`src/rtl/stages_definition_pkg.sv`:
```
// -----------------------------------------------------------------------------
// stages_definition_pkg
//   Shared definitions for the pixel memory arbiter.
//   pix_arb_state_e : arbiter FSM state encoding
//   PIX_MEM_RD_LAT  : pixel RAM read latency in cycles (data after enable)
// -----------------------------------------------------------------------------
package stages_definition_pkg;

  typedef enum logic [2:0] {
    ST_IDLE      = 3'd0,
    ST_CPU_ISSUE = 3'd1,
    ST_CPU_WAIT  = 3'd2,
    ST_DISP      = 3'd3,
    ST_DISP_WAIT = 3'd4
  } pix_arb_state_e;

  localparam int PIX_MEM_RD_LAT = 1;

endpackage

```
`src/rtl/pix_burst_addr_gen.sv`:
```
// -----------------------------------------------------------------------------
// pix_burst_addr_gen
//   Address generator for display read bursts. Latches the burst base on
//   load, counts reads on step and reports the address of the read after
//   the current one (wrapping modulo 2^ADDR_W) plus a last-read flag.
// Ports
//   clk        in   rising-edge clock
//   rst        in   asynchronous active-high reset
//   load       in   start a burst: latch base, counter to 0
//   step       in   advance to the next read of the burst
//   base       in   burst start address
//   next_addr  out  base + cnt + 1 (address of the following read)
//   last       out  current read is the final one of the burst
// -----------------------------------------------------------------------------
module pix_burst_addr_gen #(
  parameter int ADDR_W    = 16,
  parameter int BURST_LEN = 16
) (
  input  logic              clk,
  input  logic              rst,
  input  logic              load,
  input  logic              step,
  input  logic [ADDR_W-1:0] base,
  output logic [ADDR_W-1:0] next_addr,
  output logic              last
);

  localparam int CNT_W = (BURST_LEN > 2) ? $clog2(BURST_LEN) : 1;

  logic [ADDR_W-1:0] base_reg;
  logic [CNT_W-1:0]  cnt_reg;

  always_ff @(posedge clk or posedge rst) begin
    if (rst) begin
      base_reg <= '0;
      cnt_reg  <= '0;
    end else if (load) begin
      base_reg <= base;
      cnt_reg  <= '0;
    end else if (step) begin
      cnt_reg <= cnt_reg + CNT_W'(1);
    end
  end

  // Truncation to ADDR_W bits gives the required wrap past the top address.
  assign next_addr = base_reg + ADDR_W'(cnt_reg) + ADDR_W'(1);
  assign last      = (cnt_reg == CNT_W'(BURST_LEN - 1));

endmodule

```
`src/rtl/pix_mem_arbiter.sv`:
```
// -----------------------------------------------------------------------------
// pix_mem_arbiter
//   Shares a single-port pixel RAM between CPU single accesses (stalling the
//   pipeline until done) and fixed-length display read bursts.
// Ports
//   clk, rst                      clock, asynchronous active-high reset
//   cpu_req_i/we_i/addr_i/wdata_i CPU access request (held while stalled)
//   cpu_stall_o                   access not yet complete
//   cpu_rvalid_o/cpu_rdata_o      read data, one cycle
//   disp_req_i/disp_base_i        display burst request and start address
//   disp_gnt_o                    burst accepted (combinational pulse)
//   disp_rvalid_o/disp_rdata_o    burst read data
//   disp_done_o                   pulses with the last burst rvalid
//   mem_en_o/we_o/addr_o/wdata_o  registered RAM controls
//   mem_rdata_i                   RAM read data, one cycle after enable
//   cpu_wait_cnt_o                (PIX_ARB_STATS_EN only) saturating count of
//                                 CPU stall cycles spent behind a burst
// Configuration macro: PIX_ARB_STATS_EN
// -----------------------------------------------------------------------------
module pix_mem_arbiter
  import stages_definition_pkg::*;
#(
  parameter int ADDR_W    = 16,
  parameter int DATA_W    = 8,
  parameter int BURST_LEN = 16
) (
  input  logic              clk,
  input  logic              rst,
  input  logic              cpu_req_i,
  input  logic              cpu_we_i,
  input  logic [ADDR_W-1:0] cpu_addr_i,
  input  logic [DATA_W-1:0] cpu_wdata_i,
  output logic              cpu_stall_o,
  output logic              cpu_rvalid_o,
  output logic [DATA_W-1:0] cpu_rdata_o,
  input  logic              disp_req_i,
  input  logic [ADDR_W-1:0] disp_base_i,
  output logic              disp_gnt_o,
  output logic              disp_rvalid_o,
  output logic [DATA_W-1:0] disp_rdata_o,
  output logic              disp_done_o,
  output logic              mem_en_o,
  output logic              mem_we_o,
  output logic [ADDR_W-1:0] mem_addr_o,
  output logic [DATA_W-1:0] mem_wdata_o,
  input  logic [DATA_W-1:0] mem_rdata_i
`ifdef PIX_ARB_STATS_EN
  ,
  output logic [15:0]       cpu_wait_cnt_o
`endif
);

  pix_arb_state_e            state_reg;
  logic                      fair_reg;
  logic                      cpu_we_reg;
  logic                      mem_en_reg;
  logic                      mem_we_reg;
  logic [ADDR_W-1:0]         mem_addr_reg;
  logic [DATA_W-1:0]         mem_wdata_reg;
  logic [PIX_MEM_RD_LAT-1:0] disp_rv_pipe_reg;
  logic [PIX_MEM_RD_LAT-1:0] disp_done_pipe_reg;

  logic              disp_win;
  logic              cpu_issue;
  logic              burst_step;
  logic              burst_last;
  logic [ADDR_W-1:0] burst_next_addr;

  // Display wins a tie unless the previous burst left the fair flag set.
  assign disp_win = (state_reg == ST_IDLE) && disp_req_i && !(cpu_req_i && fair_reg);

  // DISP_WAIT hands the RAM straight to a waiting CPU: the fair flag is being
  // set there anyway, so the IDLE decision would be the same one cycle later.
  assign cpu_issue = cpu_req_i &&
                     (((state_reg == ST_IDLE) && !disp_win) || (state_reg == ST_DISP_WAIT));

  assign burst_step = (state_reg == ST_DISP) && !burst_last;

  pix_burst_addr_gen #(
    .ADDR_W    (ADDR_W),
    .BURST_LEN (BURST_LEN)
  ) u_addr_gen (
    .clk       (clk),
    .rst       (rst),
    .load      (disp_win),
    .step      (burst_step),
    .base      (disp_base_i),
    .next_addr (burst_next_addr),
    .last      (burst_last)
  );

  always_ff @(posedge clk or posedge rst) begin
    if (rst) begin
      state_reg          <= ST_IDLE;
      fair_reg           <= 1'b0;
      cpu_we_reg         <= 1'b0;
      mem_en_reg         <= 1'b0;
      mem_we_reg         <= 1'b0;
      mem_addr_reg       <= '0;
      mem_wdata_reg      <= '0;
      disp_rv_pipe_reg   <= '0;
      disp_done_pipe_reg <= '0;
    end else begin
      mem_en_reg <= 1'b0;
      mem_we_reg <= 1'b0;

      // The RAM read on the bus during DISP returns PIX_MEM_RD_LAT cycles later.
      disp_rv_pipe_reg[0]   <= (state_reg == ST_DISP);
      disp_done_pipe_reg[0] <= (state_reg == ST_DISP) && burst_last;
      for (int i = 1; i < PIX_MEM_RD_LAT; i++) begin
        disp_rv_pipe_reg[i]   <= disp_rv_pipe_reg[i-1];
        disp_done_pipe_reg[i] <= disp_done_pipe_reg[i-1];
      end

      case (state_reg)
        ST_IDLE: begin
          if (disp_win) begin
            state_reg    <= ST_DISP;
            mem_en_reg   <= 1'b1;
            mem_addr_reg <= disp_base_i;
          end else if (cpu_req_i) begin
            state_reg <= ST_CPU_ISSUE;
          end
        end
        ST_CPU_ISSUE: state_reg <= ST_CPU_WAIT;
        ST_CPU_WAIT: begin
          fair_reg  <= 1'b0;
          state_reg <= ST_IDLE;
        end
        ST_DISP: begin
          if (burst_last) begin
            state_reg <= ST_DISP_WAIT;
          end else begin
            mem_en_reg   <= 1'b1;
            mem_addr_reg <= burst_next_addr;
          end
        end
        ST_DISP_WAIT: begin
          fair_reg <= 1'b1;
          if (cpu_req_i) state_reg <= ST_CPU_ISSUE;
          else           state_reg <= ST_IDLE;
        end
        default: state_reg <= ST_IDLE;
      endcase

      if (cpu_issue) begin
        mem_en_reg    <= 1'b1;
        mem_we_reg    <= cpu_we_i;
        mem_addr_reg  <= cpu_addr_i;
        mem_wdata_reg <= cpu_wdata_i;
        cpu_we_reg    <= cpu_we_i;
      end
    end
  end

  assign mem_en_o    = mem_en_reg;
  assign mem_we_o    = mem_we_reg;
  assign mem_addr_o  = mem_addr_reg;
  assign mem_wdata_o = mem_wdata_reg;

  assign cpu_stall_o   = cpu_req_i && (state_reg != ST_CPU_WAIT);
  assign cpu_rvalid_o  = (state_reg == ST_CPU_WAIT) && !cpu_we_reg;
  assign cpu_rdata_o   = cpu_rvalid_o ? mem_rdata_i : '0;

  assign disp_gnt_o    = disp_win;
  assign disp_rvalid_o = disp_rv_pipe_reg[PIX_MEM_RD_LAT-1];
  assign disp_rdata_o  = disp_rvalid_o ? mem_rdata_i : '0;
  assign disp_done_o   = disp_done_pipe_reg[PIX_MEM_RD_LAT-1];

`ifdef PIX_ARB_STATS_EN
  logic [15:0] wait_cnt_reg;

  always_ff @(posedge clk or posedge rst) begin
    if (rst) begin
      wait_cnt_reg <= '0;
    end else if (cpu_stall_o && ((state_reg == ST_DISP) || (state_reg == ST_DISP_WAIT)) &&
                 (wait_cnt_reg != 16'hFFFF)) begin
      wait_cnt_reg <= wait_cnt_reg + 16'd1;
    end
  end

  assign cpu_wait_cnt_o = wait_cnt_reg;
`else
  // Statistics counter not built.
`endif

endmodule

```
`config.mk`:
```
export PLATFORM = ihp-sg13g2
export DESIGN_NAME = pix_mem_arbiter
export DESIGN_NICKNAME = d
export VERILOG_FILES = /design/src/rtl/stages_definition_pkg.sv /design/src/rtl/pix_burst_addr_gen.sv /design/src/rtl/pix_mem_arbiter.sv
export SDC_FILE = /design/constraint.sdc
export NUM_CORES = 1
export LEC_CHECK = 0
export ABC_AREA = 1
export BUFFER_PORTS_ARGS = -buffer_cell sg13g2_buf_1
export CORE_MARGIN = 17
export CORE_UTILIZATION = 54
export CTS_BUF_LIST = sg13g2_buf_4
export DETAILED_ROUTE_END_ITERATION = 10
export PLACE_DENSITY = 0.83
export SLEW_MARGIN = 20
export SYNTH_ARGS = -nofsm -noshare
export SYNTH_HDL_FRONTEND = slang
export SYNTH_HIERARCHICAL = 1
export SYNTH_SLANG_ARGS = --single-unit
```
`constraint.sdc`:
```
create_clock -name clk -period 2.11 [get_ports clk]
set_input_delay 0.5275 -clock clk [delete_from_list [all_inputs] [get_ports clk]]
set_output_delay 0.5275 -clock clk [all_outputs]
set_load 0.02 [all_outputs]
```
==> impl_results.md, run 1 <==
* Final core utilization at 64.93%
* GRT overflow at 0
* Period utilization at 94.34%
* TAP cells at 0
* Row count at 26
* Die H at 135.7 um
* Setup Viol. Count Final at 0
* Clock Pin Slew Worst Setup and Hold Paths at 0.05 ns
* Clock root buffer master: buf_4
* Slowest cell on crit path: dfrbpq_1
* WS Path Type: reg -> reg
* Clock latency on the worst-skew pair at 0.23 ns
* Fmax at 502.4 MHz
* Nets at 561
* Static Leak at 247.9 nW
* DP HPWL at 9.390 mm
* Core ar. at 0.009954 mm^2
* DRT antenna net count at 0
* Global-route wire length before repair at 17.73 mm
* Yosys warnings at 4
* CP arrival at 2.10 ns
* Hold Crit Class: reg -> reg
* DRT Wirelength at 11.35 mm
* DRC Markers at 0
* Largest buffer count on any clock path at 2
* Run status: completed
* Layout cell share with drive strength beyond 1 at 9.037%
* Clock sink count at 53
* VDD IR max at 12.88 mV
* Gpl congestion at 0.5383
* Via density at 5.576
* Cells after synthesis at 378
* Min Hold Slack at 0.2990 ns
* Final hold violation count at 0
* CTS H-Tree Depth at 3
* CTS Buf Count at 9
* Drt initial violations at 185
* Top_reg_cell synth: dfrbpq_1
* Initial antenna violation count at 0
* Per-cell routed wire length at 22.30 um
* Most frequent cells in the layout: buf_1, nand2_1, dfrbpq_1
* Initial core utilization at 56.07%
* GR Util All Layers at 8.573%
* DP Cell Count at 493
* Commonest non-fill, non-tap cell in the layout: buf_1
* Max-fanout violation count at 0
* Max Slew Vio Count at 0
* Hold-fix buffers, CTS at 0
* Synth unique cells at 26
* Setup TNS at 0 ns
* Ant diodes at 0
* Power Dens Cells at 656.7 mW/mm^2
* Most used cell, CP: nand2_2
* Min cycle time layout at 1.991 ns
* DR vias at 2838
* Pre-antenna DRT Iters at 4
* Vias in the first global route at 2828
* Non-filler instance count after layout at 509
* Synth-to-layout area growth at 15.80%
* Rel. slew slack at 90.02%
* Die footprint at 0.01840 mm^2
* Syn Area/Cell at 14.76 um^2
* CTS tree: done
* Synthesis-stage register bit count at 53
* Synth Net Count at 431
* Cells traversed along the worst timing path: nor2_2, o21ai_1, nand2_1, nand2_2, nand2_2, nand2_2, nand4_1, nor3_2, nand4_1, buf_2, nor3_2, nand3_1, nand2_1, nand3_1, nand2_1, nand3_1, nand2_1, nand2_2, nand2_2
* Least-Margin Pin Slew at 0.2502 ns
* Max FO, Critical Path at 5
* Maximum Capacitance Violations at 0
* CP startpoint kind: register
* Register area share after synthesis at 46.52%
* Syn Std Cell Area at 0.005581 mm^2
* CP Capture Type: register
* Filler cells at 532
* Clock skew at 0.008446 ns
* Largest net degree at the start of global routing at 9
* Top-Level Pins at 100
* CP Data Required Time at 2.22 ns
* IO Port Bufs at 99
* Largest stage delay on the critical path at 0.23 ns
* Die W at 135.7 um
==> critical path, delay by kind of cell (launching register included) <==
family	cells	cell delay [ns]
flops	1	0.23
simple gates	17	1.39
compound gates	1	0.13
buf+inv	1	0.12
==> layer usage <==
layer | GRT usage, % | routed length, um | up-vias
Metal5 | 0 | 75 | -
Metal4 | 0 | 570 | 10
Metal3 | 12.75 | 4706 | 107
Metal2 | 22.71 | 5998 | 1221
Metal1 | - | - | 1500
==> through the flow <==
| stage | total power [mW] | setup WS (ns) | cell area, um^2 |
|---|---|---|---|
| after floorplan | 3.491 | 0.2795 | 5581 |
| after global placement | 3.818 | 0.2021 | 6283 |
| after CTS | 4.266 | 0.08360 | 6430 |
| final | 4.244 | 0.1194 | 6463 |
| after global routing | 4.535 | -0.06276 | 6463 |
| after detailed placement | 3.892 | 0.09277 | 6283 |
==> logic make-up after synthesis <==
kind of cell	share of synthesized area, %
and+or+nand+nor	33.91
DFF	46.52
buffers and inverters	8.062
AOI/OAI and AO/OA	3.251
muxes	4.876
xor gates and xnor gates	3.381
==> cell usage after synthesis (2+ instances only) <==
cell	number	area share [%]
buf_8	5	2.1
nor3_1	5	0.81
nor2b_1	11	1.8
mux2_1	15	4.9
nand4_1	2	0.39
nand2_2	24	4.7
buf_1	7	0.91
nand3_1	38	6.2
inv_1	36	3.5
o21ai_1	12	2.0
nor3_2	4	1.2
nor2_2	4	0.78
nor2_1	11	1.4
dfrbpq_1	53	47
xnor2_1	9	2.3
xor2_1	4	1.0
a21oi_1	5	0.81
nand2_1	124	16
buf_4	2	0.52
==> path summary, 6_finish.rpt <==
kind	cells after the start	slack (ns)	endpoint	start
max in group asynchronous	4	0.96	mem_addr_o[2]$_DFFE_PP0P_	rst
min in group asynchronous	2	0.63	u_addr_gen/base_reg[15]$_DFFE_PP0P_	rst
worst max-delay path	19	0.12	mem_addr_o[15]$_DFFE_PP0P_	u_addr_gen/cnt_reg[1]$_DFFE_PP0P_
worst max register to register	19	0.12	mem_addr_o[15]$_DFFE_PP0P_	u_addr_gen/cnt_reg[1]$_DFFE_PP0P_
worst min-delay path	2	0.30	mem_addr_o[5]$_DFFE_PP0P_	mem_addr_o[5]$_DFFE_PP0P_
worst min register to register	2	0.30	mem_addr_o[5]$_DFFE_PP0P_	mem_addr_o[5]$_DFFE_PP0P_
==> report_power, final <==
part	internal [mW]	total, mW	switching [mW]
logic	0.638	1.69	1.05
registers	1.99	2.18	0.189
clock network	0.162	0.373	0.211
total	2.79	4.24	1.45
==> final cells by class <==
cell class	instances	area [um^2]	share of cell area, %
Clock buffer	9	130.6	2.021
Sequential cell	53	2598	40.20
Multi-Input combinational cell	273	2535	39.22
Timing Repair Buffer	134	976.1	15.10
Inverter	37	206.8	3.200
Clock inverter	3	16.33	0.2527
==> what timing repair did <==
item | CTS | global route
endpoints found under the setup margin | 0 | 3
hold endpoints to repair | 0 | 0
resized for setup | 0 | 1
setup buffers | 0 | 4
Power figures use the tool's default switching activity.
==> inputs of run 2 (changes only) <==
SETUP_SLACK_MARGIN = 0.2   (was not set)
clock period = 2.16 ns   (was 2.11 ns; I/O delays follow)
==> run 2 against run 1 <==
  * Maximum frequency is 1.5% higher
  * Sequential power is 2% lower
  * Wire length is 0.59% higher
  * Count of clock-buffer cells in the layout stayed put
  * Combinational power hardly changed
  * First-iteration DRC count is 38% higher
  * Non-clock buffer count is 9 higher
  * Via count is 1.8% lower
  * Sequential share of layout area is 0.36 points lower
  * Core utilization is 0.82 points higher
==> impl_results.md, run 2 (same netlist as run 1, synthesis figures left out) <==
* Setup TNS at 0 ns (unchanged)
* Most frequent cells in the layout: buf_1, nand2_1, dfrbpq_1
* Fmax at 509.7 MHz (+1.5%)
* Static Leak at 247.0 nW (-0.37%)
* DRT Wirelength at 11.42 mm (+0.59%)
* Core ar. at 0.009954 mm^2 (unchanged)
* Pre-CTS WS at 0.01710 ns (-0.07567 ns)
* Clock root buffer master: buf_4
* Multi-input logic area at 0.002542 mm^2 (+0.29%)
* Min cycle time layout at 1.962 ns (-0.02866 ns)
* Via density at 5.380 (-3.5%)
* DRT antenna net count at 0 (unchanged)
* Die H at 135.7 um (unchanged)
* Global-route wire length before repair at 17.58 mm (-0.89%)
* Slowest cell on crit path: dfrbpq_2
* Maximum Capacitance Violations at 0 (unchanged)
* Crit. path cell count at 19 (unchanged)
* Clock latency on the worst-skew pair at 0.23 ns (about the same)
* CP Data Required Time at 2.28 ns (+0.06 ns)
* Post-DP Area at 0.006276 mm^2 (-0.12%)
* Clock Pin Slew Worst Setup and Hold Paths at 0.05 ns (about the same)
* CP arrival at 2.08 ns (-0.02 ns)
* Wire length on Metal2 at 6.077 mm (+1.3%)
* Top delay family on crit path: simple AND/OR/NAND/NOR gates
* Die W at 135.7 um (unchanged)
* Reg power frac at 50.8% (-0.6 points)
* Non-filler instance count after layout at 518 (+1.8%)
* CP Capture Type: register
* Least-Margin Pin Slew at 0.2504 ns (+0.0002341 ns)
* Layout cell share with drive strength beyond 1 at 10.23% (+1.2 points)
* VDD IR max at 6.033 mV (-53%)
* DP Cell Count at 492 (-0.20%)
* DR vias at 2787 (-1.8%)
* Register Area at 0.002607 mm^2 (+0.35%)
* Critical R2R Launch: u_addr_gen/cnt_reg[0]$_DFFE_PP0P_
* Critical R2R Capture: mem_addr_o[15]$_DFFE_PP0P_
* Clock skew at 0.008965 ns (+0.0005194 ns)
* Gpl congestion at 0.5457 (+1.4%)
* Initial antenna violation count at 0 (unchanged)
* Vias in the first global route at 2766 (-2.2%)
* Period utilization at 90.83% (-3.5 points)
* DR WL Metal4 at 500 um (-12%)
* IO Port Bufs at 99 (unchanged)
* R2R depth at 19 (unchanged)
* Nets at 570 (+1.6%)
* WS Path Type: reg -> reg
* Worst Hold Path Cells at 2 (unchanged)
* PnR worst setup slack at 0.1981 ns (+0.07866 ns)
* Rel. slew slack at 90.01% (about the same)
* Hold Crit Class: reg -> reg
* GR Util All Layers at 8.556% (-0.017 points)
* Pre-antenna DRT Iters at 4 (unchanged)
* Most used cell, CP: nand2_2
* Max-fanout violation count at 0 (unchanged)
* Critical Path Start: u_addr_gen/cnt_reg[0]$_DFFE_PP0P_
* Metal3 WL at 4.840 mm (+2.8%)
* Filler cells at 513 (-3.6%)
* CP startpoint kind: register
* DRC Markers at 0 (unchanged)
* CTS tree: done
* Largest stage delay on the critical path at 0.21 ns (-0.02 ns)
* CP bufs+invs at 1 (unchanged)
* Comb pwr share at 40.5% (+0.7 points)
* Cells traversed along the worst timing path: nor2_2, o21ai_1, nand2_1, nand2_2, nand2_2, nand2_2, nand4_1, nor3_2, nand4_1, buf_2, nor3_2, nand3_1, nand2_1, nand3_1, nand2_1, nand3_1, nand2_1, nand2_2, nand2_2
* Total Power at 4.197 mW (-1.1%)
* Max FO, Critical Path at 4 (-1)
* Max Slew Vio Count at 0 (unchanged)
* Final core utilization at 65.75% (+0.82 points)
* Min Hold Slack at 0.2951 ns (-0.003826 ns)
* Setup Viol. Count Final at 0 (unchanged)
* Ant diodes at 0 (unchanged)
* DP HPWL at 9.323 mm (-0.71%)
* Largest buffer count on any clock path at 2 (unchanged)
* Commonest non-fill, non-tap cell in the layout: buf_1
* Switching Power at 1.430 mW (-1.4%)
* GRT overflow at 0 (unchanged)
* Largest net degree at the start of global routing at 9 (unchanged)
* Drt initial violations at 255 (+38%)
* Top-Level Pins at 100 (unchanged)
* Row count at 26 (unchanged)
* Switching portion of total power at 34.08% (-0.096 points)
* Share of total power in the clock network at 8.7% (about the same)
* CTS H-Tree Depth at 3 (unchanged)
* Initial core utilization at 56.07% (unchanged)
* CTS Buf Count at 9 (unchanged)
* Die footprint at 0.01840 mm^2 (unchanged)
* Clock sink count at 53 (unchanged)
* Run status: completed
* Final Instance Area at 0.006545 mm^2 (+1.3%)
* Per-cell routed wire length at 22.04 um (-1.2%)
* RSZ-0062 raised after global routing: false
* TAP cells at 0 (unchanged)
* Final hold violation count at 0 (unchanged)
* Hold-fix buffers, CTS at 0 (unchanged)
* Power Dens Cells at 641.3 mW/mm^2 (-2.4%)
* Int Power at 2.767 mW (-0.97%)
* End of the critical path: mem_addr_o[15]$_DFFE_PP0P_
* Reg2Reg Setup Slack at 0.20 ns (+0.08 ns)
* Synth-to-layout area growth at 17.26%
-- run 2: changes by cell type in the layout (fill, tap and decap cells not counted), sizes merged --
cell and delta:
buf +9
-- run 2: routing by layer --
layer,GRT usage [%],vias to the layer above,share of wire [%]
Metal1,-,1507,-
Metal2,23.19,1196,53
Metal3,12.32,84,42
Metal4,0,0,4.4
Metal5,0,-,0
-- run 2: power by group through the flow --
stage	combinational [mW]	sequential [mW]	clock, mW
after floorplan	1.17	2.24	0
after global placement	1.60	2.13	0
after detailed placement	1.65	2.14	0
after CTS	1.66	2.13	0.384
after global routing	1.89	2.16	0.422
final	1.70	2.13	0.365
-- run 2: worst reg2reg max path, delay by kind of cell (launching register included) --
family	cells	stage delay, ns
buf+inv	1	0.13
flops	1	0.21
compound gates	1	0.13
simple gates	17	1.39
-- run 2: layout make-up --
type	count	share of cell area [%]
inverter	37	3.161
sequential	53	39.84
clock buffer	9	1.996
timing repair buffer	143	15.91
multi-input combinational	273	38.84
clock inverter	3	0.2495
-- run 2: what timing repair did --
item / 4_1_cts / 5_1_grt
gates resized for setup: 1 / 7
endpoints found under the setup margin: 4 / 10
setup buffers: 3 / 11
pin swaps: 1 / 8
-- run 2: how the worst min path moves through the flow --
stage | start | endpoint | slack [ns]
floorplan | cpu_we_reg$_DFFE_PP0P_ | cpu_we_reg$_DFFE_PP0P_ | 0.28
global placement | mem_addr_o[3]$_DFFE_PP0P_ | mem_addr_o[3]$_DFFE_PP0P_ | 0.28
detailed placement | mem_addr_o[2]$_DFFE_PP0P_ | mem_addr_o[2]$_DFFE_PP0P_ | 0.28
CTS | mem_addr_o[2]$_DFFE_PP0P_ | mem_addr_o[2]$_DFFE_PP0P_ | 0.30
global route | mem_addr_o[5]$_DFFE_PP0P_ | mem_addr_o[5]$_DFFE_PP0P_ | 0.32
finish | mem_addr_o[2]$_DFFE_PP0P_ | mem_addr_o[2]$_DFFE_PP0P_ | 0.30
